File: config.mk
export PLATFORM = asap7
export DESIGN_NAME = bist_march_sequencer
export DESIGN_NICKNAME = d
export VERILOG_FILES = /design/src/rtl/bist_march_sequencer.sv
export SDC_FILE = /design/constraint.sdc
export NUM_CORES = 1
export LEC_CHECK = 0
export BUFFER_PORTS_ARGS = -buffer_cell BUFx2_ASAP7_75t_R
export CORE_ASPECT_RATIO = 1.5
export CORE_UTILIZATION = 60
export CORNER = BC
export DETAILED_ROUTE_END_ITERATION = 8
export PLACE_DENSITY = 0.85
export RECOVER_POWER = 25
export SYNTH_ARGS = -nofsm -noshare
export SYNTH_HDL_FRONTEND = slang
export SYNTH_SLANG_ARGS = --single-unit
File: constraint.sdc
# times in ps, capacitances in fF
create_clock -name clk -period 337 [get_ports clk]
set_input_delay 16.85 -clock clk [delete_from_list [all_inputs] [get_ports clk]]
set_output_delay 16.85 -clock clk [all_outputs]
set_load 1 [all_outputs]
File: src/rtl/bist_march_sequencer.sv
// March C- BIST sequencer.
// Runs the six-element March C- algorithm over an SRAM of 2**ADDR_W words.
// It issues one read or write per cycle and checks each read one cycle
// after it was issued. It records the first failing address and element,
// and counts miscompares in a saturating counter.
// test_mode drives the normal/test SRAM mux select and follows busy.
`timescale 1ns/1ps

module bist_march_sequencer #(
    parameter int ADDR_W = 6,
    parameter int DATA_W = 8,
    parameter int CNT_W  = 8
) (
    input  logic              clk,
    input  logic              rst_n,
    input  logic              start,
    output logic [ADDR_W-1:0] mem_addr,
    output logic              mem_we,
    output logic              mem_re,
    output logic [DATA_W-1:0] mem_wdata,
    input  logic [DATA_W-1:0] mem_rdata,
    output logic              test_mode,
    output logic              busy,
    output logic              done,
    output logic              fail,
    output logic [ADDR_W-1:0] fail_addr,
    output logic [2:0]        fail_elem,
    output logic [CNT_W-1:0]  fail_count
);

    typedef enum logic [1:0] {
        S_IDLE,
        S_RUN,
        S_DRAIN,
        S_DONE
    } state_t;

    // M0..M5; M0 and M5 hold one op per address, the others hold two.
    localparam logic [2:0] ELEM_FIRST = 3'd0;
    localparam logic [2:0] ELEM_LAST  = 3'd5;

    state_t            state;
    logic [2:0]        elem;      // march element of the op now on the bus
    logic              phase;     // 0 = first op at this address, 1 = second

    // Op that follows the one currently on the bus
    logic [2:0]        nxt_elem;
    logic              nxt_phase;
    logic [ADDR_W-1:0] nxt_addr;
    logic              nxt_we;
    logic              at_end;
    logic              seq_end;
    logic              launch;

    // Compare pipeline: expectation for the read issued last cycle
    logic              cmp_valid;
    logic [DATA_W-1:0] cmp_exp;
    logic [ADDR_W-1:0] cmp_addr;
    logic [2:0]        cmp_elem;

    // M3 and M4 walk the addresses downward; all other elements walk upward.
    function automatic logic is_desc(input logic [2:0] e);
        return (e == 3'd3) || (e == 3'd4);
    endfunction

    function automatic logic two_ops(input logic [2:0] e);
        return (e != ELEM_FIRST) && (e != ELEM_LAST);
    endfunction

    // Background written by each element: M0 w0, M1 w1, M2 w0, M3 w1, M4 w0.
    function automatic logic [DATA_W-1:0] write_bg(input logic [2:0] e);
        return {DATA_W{e[0]}};
    endfunction

    // Background read by each element: M1 r0, M2 r1, M3 r0, M4 r1, M5 r0.
    function automatic logic [DATA_W-1:0] read_bg(input logic [2:0] e);
        return {DATA_W{~e[0]}};
    endfunction

    assign launch = start && ((state == S_IDLE) || (state == S_DONE));

    // Work out the next op: finish the address, then step the address, then step the element.
    always_comb begin
        // NOTE: every signal gets a default first, so no path can leave it unassigned and infer a latch.
        nxt_elem  = elem;
        nxt_phase = phase;
        nxt_addr  = mem_addr;
        seq_end   = 1'b0;
        at_end    = is_desc(elem) ? (mem_addr == '0) : (mem_addr == '1);

        if (two_ops(elem) && !phase) begin
            nxt_phase = 1'b1;
        end else if (!at_end) begin
            nxt_phase = 1'b0;
            nxt_addr  = is_desc(elem) ? mem_addr - 1'b1 : mem_addr + 1'b1;
        end else if (elem == ELEM_LAST) begin
            seq_end = 1'b1;
        end else begin
            nxt_elem  = elem + 3'd1;
            nxt_phase = 1'b0;
            nxt_addr  = is_desc(elem + 3'd1) ? '1 : '0;
        end

        // M0 only writes; in the other two-op elements the second op is the write.
        nxt_we = (nxt_elem == ELEM_FIRST) || nxt_phase;
    end

    // Sequencer FSM; each bus output is registered from the next-op decode.
    always_ff @(posedge clk or negedge rst_n) begin
        if (!rst_n) begin
            // NOTE: sequential state is assigned with <= only. All registers then update together at the clock edge.
            state     <= S_IDLE;
            elem      <= ELEM_FIRST;
            phase     <= 1'b0;
            mem_addr  <= '0;
            mem_we    <= 1'b0;
            mem_re    <= 1'b0;
            mem_wdata <= '0;
            test_mode <= 1'b0;
            busy      <= 1'b0;
            done      <= 1'b0;
        end else begin
            case (state)
                S_IDLE, S_DONE: begin
                    if (start) begin
                        // First op of M0: write the zero background at address 0
                        state     <= S_RUN;
                        elem      <= ELEM_FIRST;
                        phase     <= 1'b0;
                        mem_addr  <= '0;
                        mem_we    <= 1'b1;
                        mem_re    <= 1'b0;
                        mem_wdata <= write_bg(ELEM_FIRST);
                        test_mode <= 1'b1;
                        busy      <= 1'b1;
                        done      <= 1'b0;
                    end
                end

                S_RUN: begin
                    if (seq_end) begin
                        // Release the bus; the last M5 read is checked during DRAIN
                        state     <= S_DRAIN;
                        elem      <= ELEM_FIRST;
                        phase     <= 1'b0;
                        mem_addr  <= '0;
                        mem_we    <= 1'b0;
                        mem_re    <= 1'b0;
                        mem_wdata <= '0;
                    end else begin
                        elem      <= nxt_elem;
                        phase     <= nxt_phase;
                        mem_addr  <= nxt_addr;
                        mem_we    <= nxt_we;
                        mem_re    <= !nxt_we;
                        mem_wdata <= nxt_we ? write_bg(nxt_elem) : '0;
                    end
                end

                S_DRAIN: begin
                    state     <= S_DONE;
                    test_mode <= 1'b0;
                    busy      <= 1'b0;
                    done      <= 1'b1;
                end

                default: begin
                    state <= S_IDLE;
                end
            endcase
        end
    end

    // Capture each read's expectation, then check mem_rdata one cycle later.
    always_ff @(posedge clk or negedge rst_n) begin
        if (!rst_n) begin
            cmp_valid  <= 1'b0;
            cmp_exp    <= '0;
            cmp_addr   <= '0;
            cmp_elem   <= ELEM_FIRST;
            fail       <= 1'b0;
            fail_addr  <= '0;
            fail_elem  <= ELEM_FIRST;
            fail_count <= '0;
        end else begin
            cmp_valid <= mem_re;
            if (mem_re) begin
                cmp_exp  <= read_bg(elem);
                cmp_addr <= mem_addr;
                cmp_elem <= elem;
            end

            if (launch) begin
                // A new run starts with clean results. No read is pending in IDLE or DONE.
                fail       <= 1'b0;
                fail_addr  <= '0;
                fail_elem  <= ELEM_FIRST;
                fail_count <= '0;
            end else if (cmp_valid && (mem_rdata != cmp_exp)) begin
                fail <= 1'b1;
                if (fail_count != '1) begin
                    fail_count <= fail_count + 1'b1;
                end
                if (!fail) begin
                    fail_addr <= cmp_addr;
                    fail_elem <= cmp_elem;
                end
            end
        end
    end

endmodule

==> impl_results.md, run 1 <==
* Horiz. Die Dim at around 8.6 µm
* Drt total wl at approximately 690 µm
* Dpl hpwl at just over 500 µm
* Post-CTS sizing at 0
* DR WL/cell at ~1.6 µm
* Synth async-reset ratio at 100.0%
* Outcome: finished, final reports clean
* Yosys top cell area share at around 44%
* Rel. slew slack at between 50% and 60%
* Remaining global-route overflow at 0
* Synth cell types at 37
* Pin count of the biggest net entering global routing at 47
* Worst-Skew Late Latency at 40 ps
* Tcrit/Tclk final at between 70% and 80%
* DRC errors left at 0
* Area contributors post-synth: DFFASRHQNx1 (44%), AO21x1 (6.2%), NAND2x1 (5.5%)
* Ys flop type: DFFASRHQNx1
* WHS at roughly 0.16 ps
* Crit path DAT at just under 300 ps
* Total CTS buffers at 5
* Critical path endpoint category: flip-flop
* Initial DRC count at 47
* Min Tclk post-route at about 270 ps
* Max Cap Violations at 0
* Clk_skew at between 3 and 4 ps
* Post-Syn Instances at 279
* Die ar. at about 100 µm²
* Post-Synthesis Cell Area at 39.51 µm²
* Hold crit path type: in2async
* Syn avg cell area at between 0.1 and 0.15 µm²
* Antenna diode count at 0
* Most common cell in the synthesized netlist: DFFASRHQNx1
* Synthesis Warnings at 1
* Crit path kind: reg2reg
* Port bufs at 47
* Final hold violation count at 0
* Crit Path Max Fanout at 12
* Num ports at 48
* Worst-Margin Slew at 147.9 ps
* Required @ worst endpoint at between 300 and 400 ps
* Pwr Density at roughly 19000 nW/µm²
* Post CTS Setup Buffer Count at 0
* Area grow syn2layout at 16.97%
* M3 Routed Length at 357 µm
* CTS Hold Buffers Added at 1
* Final setup fails at 0
* Top layer in use: M5
* H-tree depth at 2
* Commonest cells post-synth: DFFASRHQNx1 (46), INVx1 (39), AO21x1 (28), NAND2x1 (25)
* Setup TNS Final at 0 ps
* Global-route wire length before repair at about 1100 µm
* Via count at about 2700
* NumNets Final at 371
* Routed Antenna Nets at 0
* Cell taking the most area after synthesis: DFFASRHQNx1
* Unrepaired setup endpoints after global routing: no
* Wl on M2 at about 220 µm
* Fin. max-slew vios at 0
* Clock sink total at 46
* Max Fclk at approximately 3800 MHz
* Sequential fraction of the synthesis area at 44.13%
* Vias/cell at 6.360
* Clk Tree Root Cell: BUFx2
* Worst-path clk slew at slightly below 30 ps
* Drt pass-1 iters at 2
* Clock Tree Buf Depth at 2
* Routability congestion estimate at around 0.53
* Synthesized flop and latch total at 46
* Placeable Area at 64.04 µm²
* Die Y at ~12 µm
* Leak at roughly 0.023 µW
* FILL cells at between 300 and 400
* CTS tree: done
* Vias in the first global route at 2535
* M4 wire len at about 75 µm
* CP Launch Type: flip-flop
* Initial Utilization at about three fifths
* Core Rows at 36
* Ratio of cells with drive above 1 in the final layout at 33.15%
* GRT Total Usage at roughly 8.4%
* Max rail drop VDD at 0.004528 V
## cell families (layout without fill, tap and decap cells)
logic type | count (synthesis) | in the layout | share of synthesized area (%)
compound gates | 74 | 74 | 19.63
xor+xnor | 10 | 10 | 4.059
fa+ha+maj | 3 | 3 | 1.181
buf+inv | 60 | 95 | 9.705
flops | 46 | 46 | 44.13
other cells | 1 | 46 | 0.1107
simple gates | 85 | 85 | 21.18
## per-layer routing
| layer | vias up | track usage (%) |
|---|---|---|
| M1 | 1039 | - |
| M4 | 34 | 2.631 |
| M5 | 0 | 2.911 |
| M6 | 0 | 0 |
| M2 | 1463 | 16.01 |
| M7 | - | 0 |
| M3 | 205 | 19.13 |
## sequential cells by signal, indices dropped and copies added, names as in the netlist
| name | flops |
|---|---|
| state | 2 |
| cmp_exp | 1 |
| busy | 1 |
| elem | 3 |
| cmp_valid | 1 |
| fail_count | 8 |
| fail_elem | 3 |
| mem_addr | 6 |
| mem_wdata | 1 |
| cmp_addr | 6 |
| phase | 1 |
| mem_re | 1 |
| fail_addr | 6 |
| done | 1 |
| mem_we | 1 |
| fail | 1 |
| cmp_elem | 3 |
## where the power goes
part	switching, µW	internal (µW)	total, µW	leakage, µW
combinational	170	232	402	0.0175
clock	64.2	60.5	125	0.000674
sequential	74.2	288	362	0.00512
## per-stage QoR
step | instances | power (µW) | setup WS (ps) | area (µm²) | util, %
after detailed placement | 423 | 768.8 | 78.17 | 45.31 | 70.77
final | 431 | 888.4 | 70.84 | 46.22 | 72.18
after floorplan | 324 | 693.3 | 106.6 | 41.48 | -
after global placement | 423 | 763.2 | 80.53 | 45.31 | 70.77
after global routing | 431 | 919.1 | 61.95 | 46.22 | 72.18
after CTS | 431 | 890.2 | 73.87 | 46.22 | 72.18
## cell type report
type                    instances  area [µm²]  share of cell area (%)
multi-input cells             172       18.20                   39.37
flip-flops and latches         46       17.44                   37.73
repair buffers                 48       3.499                   7.571
inverters                      40       2.143                   4.637
well taps                      72       2.100                   4.543
tie cells                      46       2.012                   4.353
clock buffers                   7      0.8311                   1.798
## placed cells by master, fill, tap and decap left out, drive strengths merged
cell type	n
AND2	13
XNOR2	9
AND3	10
AND4	4
NOR2	7
FA	1
OR5	2
AOI21	3
OA211	16
AO21	28
OR4	4
DFFASRHQN	46
AND5	2
XOR2	1
AO32	3
NAND3	3
AO221	2
NAND2	27
NOR3	1
OAI21	7
OA21	13
INV	39
CKINVDC	1
OAI22	2
OR3	8
TIEHI	46
OR2	4
MAJ	2
BUF	55
## worst max-delay path, cell delays in order, from the launching register on
cell	delay, ps
DFFASRHQNx1	74
AO21x1	31
NAND2x2	32
CKINVDCx16	10
FAx1	26
XNOR2x2	29
XNOR2x2	25
OAI21x1	9
AO21x1	15
## worst paths after layout
kind                                              to  slack, ps  cells after the start           startpoint
max                          mem_addr[2]$_DFFE_PN0P_         71                      8  elem[0]$_DFFE_PN0P_
min                          mem_addr[0]$_DFFE_PN0P_        0.2                      1                rst_n
max reg2reg                  mem_addr[2]$_DFFE_PN0P_         71                      8  elem[0]$_DFFE_PN0P_
min reg2reg                         busy$_DFFE_PN0P_         41                      1     busy$_DFFE_PN0P_
max in group asynchronous  fail_count[2]$_DFFE_PN0P_        306                      1                rst_n
min in group clk                state[1]$_DFFE_PN0P_          9                      4                start
Power figures use the tool's default switching activity.
==> run 2: changes to the inputs <==
Settings changed: ABC_AREA set to 1, CORE_UTILIZATION 60 to 58, PLACE_DENSITY 0.85 to 0.82.
Clock period 337 ps to 260 ps, I/O delays scaled along.
==> impl_results.md, run 2 <==
* Top delay family on crit path: compound AO/OA/AOI/OAI gates
* Drt total wl at 771 µm (+12%)
* Critical path endpoint category: flip-flop
* Crit. path cell count at 9 (+1)
* Core Rows at 39 (+8.3%)
* Final hold violation count at 0 (unchanged)
* Max incr delay on CP at 71 ps (-4 ps)
* Vias/cell at 5.802 (-8.8%)
* Num ports at 48 (unchanged)
* Switch share at 46.59% (+12 points)
* Synth cell types at 31 (-16%)
* Synthesis Warnings at 1 (unchanged)
* Post CTS Setup Buffer Count at 0 (unchanged)
* Vias in the first global route at 2880 (+14%)
* Final setup fails at 0 (unchanged)
* Ys flop type: DFFASRHQNx1
* Die ar. at 117.5 µm² (+14%)
* GRT Total Usage at 8.521% (+0.16 points)
* Total CTS buffers at 5 (unchanged)
* Clock sink total at 46 (unchanged)
* Max Fclk at 4114 MHz (+9.5%)
* Clk_skew at 3.750 ps (-0.2142 ps)
* Commonest cells post-synth: INVx1 (52), DFFASRHQNx1 (46), NOR2x1 (38), NAND2x1 (36), AO21x1 (33)
* Gr busiest metal: M3
* Post-Synthesis Cell Area at 44.97 µm² (+14%)
* Syn avg cell area at 0.1334 µm² (-5.8%)
* H-tree depth at 2 (unchanged)
* Area grow syn2layout at 16.60%
* Dpl hpwl at 616.6 µm (+20%)
* R2R Path Start: elem[0]$_DFFE_PN0P_
* Antenna diode count at 0 (unchanged)
* Dpl ws at 20.54 ps (-57.64 ps)
* Leak at 0.02579 µW (+11%)
* Min Tclk post-route at 243.1 ps (-23.08 ps)
* Pwr Density at 31870 nW/µm² (+66%)
* Int Pwr at 892.2 µW (+54%)
* Most frequent standard cell in the layout excluding fill and tap cells: BUFx2
* Required @ worst endpoint at 291 ps (-73 ps)
* Yosys top cell area share at 38.78% (-5.4 points)
* Drt pass-1 iters at 4 (+2)
* Synthesized flop and latch total at 46 (unchanged)
* Horiz. Die Dim at 9.189 µm (+6.5%)
* WP buf/inv at 1 (unchanged)
* Outcome: finished, final reports clean
* Fin. max-slew vios at 0 (unchanged)
* Initial Utilization at 59.91% (-1.8 points)
* Clk Tree Root Cell: BUFx2
* GR Util M4 at 1.642% (-0.99 points)
* PnR worst setup slack at 16.93 ps (-53.92 ps)
* R2r setup slk at 17 ps (-54 ps)
* Pin count of the biggest net entering global routing at 47 (unchanged)
* CP Launch Type: flip-flop
* Ratio of cells with drive above 1 in the final layout at 24.65% (-8.5 points)
* Tcrit/Tclk final at 93.49% (+15 points)
* Placeable Area at 75.06 µm² (+17%)
* CTS tree: done
* Hold crit path type: in2reg
* Most frequent cells in the layout: BUFx2 (55), INVx1 (52), DFFASRHQNx1 (46), TIEHIx1 (46), NOR2x1 (38)
* Clock Tree Buf Depth at 2 (unchanged)
* Top reg by flops: fail_count
* Unrepaired setup endpoints after global routing: no
* Setup TNS Final at 0 ps (unchanged)
* Port bufs at 47 (unchanged)
* Worst-path clk slew at 31 ps (+2 ps)
* Slowest CP cell: DFFASRHQNx1
* Area contributors post-synth: DFFASRHQNx1 (39%), NOR2x1 (7.4%), NAND2x1 (7.0%)
* DR WL/cell at 1.530 µm (-4.0%)
* GRT M2 Usage at 16.33% (+0.32 points)
* Crit Path Max Fanout at 9 (-3)
* Max FFs per register at 8 (unchanged)
* Crit path DAT at 275 ps (-20 ps)
* Worst Reg-to-Reg Cells at 9 (+1)
* DRC errors left at 0 (unchanged)
* Crit path kind: reg2reg
* Rel. slew slack at 52.29% (-1.5 points)
* Routability congestion estimate at 0.5184 (-2.4%)
* Worst-Skew Late Latency at 42 ps (+2 ps)
* Max Cap Violations at 0 (unchanged)
* Max rail drop VDD at 0.008257 V (+82%)
* Initial DRC count at 30 (-36%)
* Critical Path End: mem_wdata[6]$_DFFE_PN0P_
* Worst R2R End: mem_wdata[6]$_DFFE_PN0P_
* Reg power frac at 29.5% (-11 points)
* Via count at 2924 (+6.7%)
* Sw power at 778.4 µW (+150%)
* Worst-Margin Slew at 152.7 ps (+4.764 ps)
* Routed Antenna Nets at 0 (unchanged)
* NumNets Final at 437 (+18%)
* Synth async-reset ratio at 100.0% (unchanged)
* Global-route wire length before repair at 1305 µm (+16%)
* Cell taking the most area after synthesis: DFFASRHQNx1
* Remaining global-route overflow at 0 (unchanged)
* Clock Power Share at 9.0% (-5.0 points)
* Most common cell in the synthesized netlist: INVx1
* CP Cell Sequence: AOI21x1, INVx3, NAND2x2, NAND2x2, AOI21x1, NAND2x2, XOR2x1, AOI21x1, OAI21x1
* Gate power share at 61.5% (+16 points)
* GR Util M3 at 20.35% (+1.2 points)
* Die Y at 12.78 µm (+7.1%)
* Post-Syn Instances at 337 (+21%)
* Critical Path Start: elem[0]$_DFFE_PN0P_
* Sequential fraction of the synthesis area at 38.78% (-5.4 points)
-- run 2: changes by cell type after synthesis, moves of 11 or more --
cell / previous run / this run
OAI21x1: 7 / 18
INVx1: 39 / 52
NOR2x1: 7 / 38
OA211x2: 16 / 0
NAND2x1: 25 / 36
AOI21x1: 3 / 19
NAND3x1: 2 / 15
-- run 2: how the worst min path moves through the flow --
stage	startpoint	to	slack, ps	cells after the start
6_report	mem_rdata[4]	fail$_DFFE_PN0P_	7	4
5_1_grt	mem_rdata[4]	fail$_DFFE_PN0P_	5	4
4_1_cts	mem_rdata[4]	fail$_DFFE_PN0P_	6	4
3_5_place_dp	cmp_elem[0]$_DFFE_PN0P_	cmp_elem[0]$_DFFE_PN0P_	43	1
3_3_place_gp	cmp_elem[0]$_DFFE_PN0P_	cmp_elem[0]$_DFFE_PN0P_	43	1
2_1_floorplan	rst_n	busy$_DFFE_PN0P_	-4	0
-- run 2: metal layers --
metal	wire [µm]	share of wire [%]	vias up
M1	-	-	1179
M2	255	33	1591
M3	444	58	118
M4	45	5.8	34
M5	25	3.2	2
M6	0	0	0
M7	0	0	-
-- run 2: worst min-delay path, delay by kind of cell --
family          cells  cell delay [ps]
compound gates      3               37
buf+inv             1               12
-- run 2: area by class of cell --
cell class                 instances  area, µm²
tap                               78      2.274
inverter                          59      2.756
clock buffer                       7     0.6707
fill                             443      22.63
clock inverter                     1     0.1021
multi-input combinational        213      23.17
sequential                        46      17.44
tie                               46      2.012
timing repair buffer              54      4.010
-- run 2: per-stage QoR --
step / cells / instance area (µm²) / hold slack, ps / util, % / power [µW]
after detailed placement: 494 / 51.51 / 43.12 / 68.63 / 1532
after global placement: 494 / 51.51 / 43.14 / 68.63 / 1521
after floorplan: 382 / 46.93 / -3.904 / - / 1384
final: 504 / 52.43 / 6.985 / 69.85 / 1671
after global routing: 504 / 52.43 / 4.789 / 69.85 / 1741
after CTS: 504 / 52.43 / 6.382 / 69.85 / 1681
-- run 2: kinds of logic after synthesis --
| group | after synthesis | synth area share, % |
|---|---|---|
| buffers and inverters | 77 | 9.598 |
| and+or+nand+nor | 117 | 27.30 |
| xor gates and xnor gates | 11 | 3.988 |
| AOI/OAI and AO/OA | 84 | 19.78 |
| DFF | 46 | 38.78 |
| adders and majority gates | 1 | 0.4540 |
| other | 1 | 0.09728 |
-- run 2: power by group through the flow --
| stage | combinational [µW] | sequential, µW | clock [µW] |
|---|---|---|---|
| finish | 1030 | 493 | 150 |
| global route | 1080 | 500 | 161 |
| CTS | 1030 | 494 | 153 |
| detailed placement | 1030 | 502 | 0 |
| global placement | 1020 | 500 | 0 |
| floorplan | 921 | 464 | 0 |
-- run 2: timing repair --
| action | 4_1_cts | 5_1_grt |
|---|---|---|
| resized for setup | 0 | 0 |
| hold endpoints to repair | 14 | 0 |
| hold buffers | 2 | 0 |
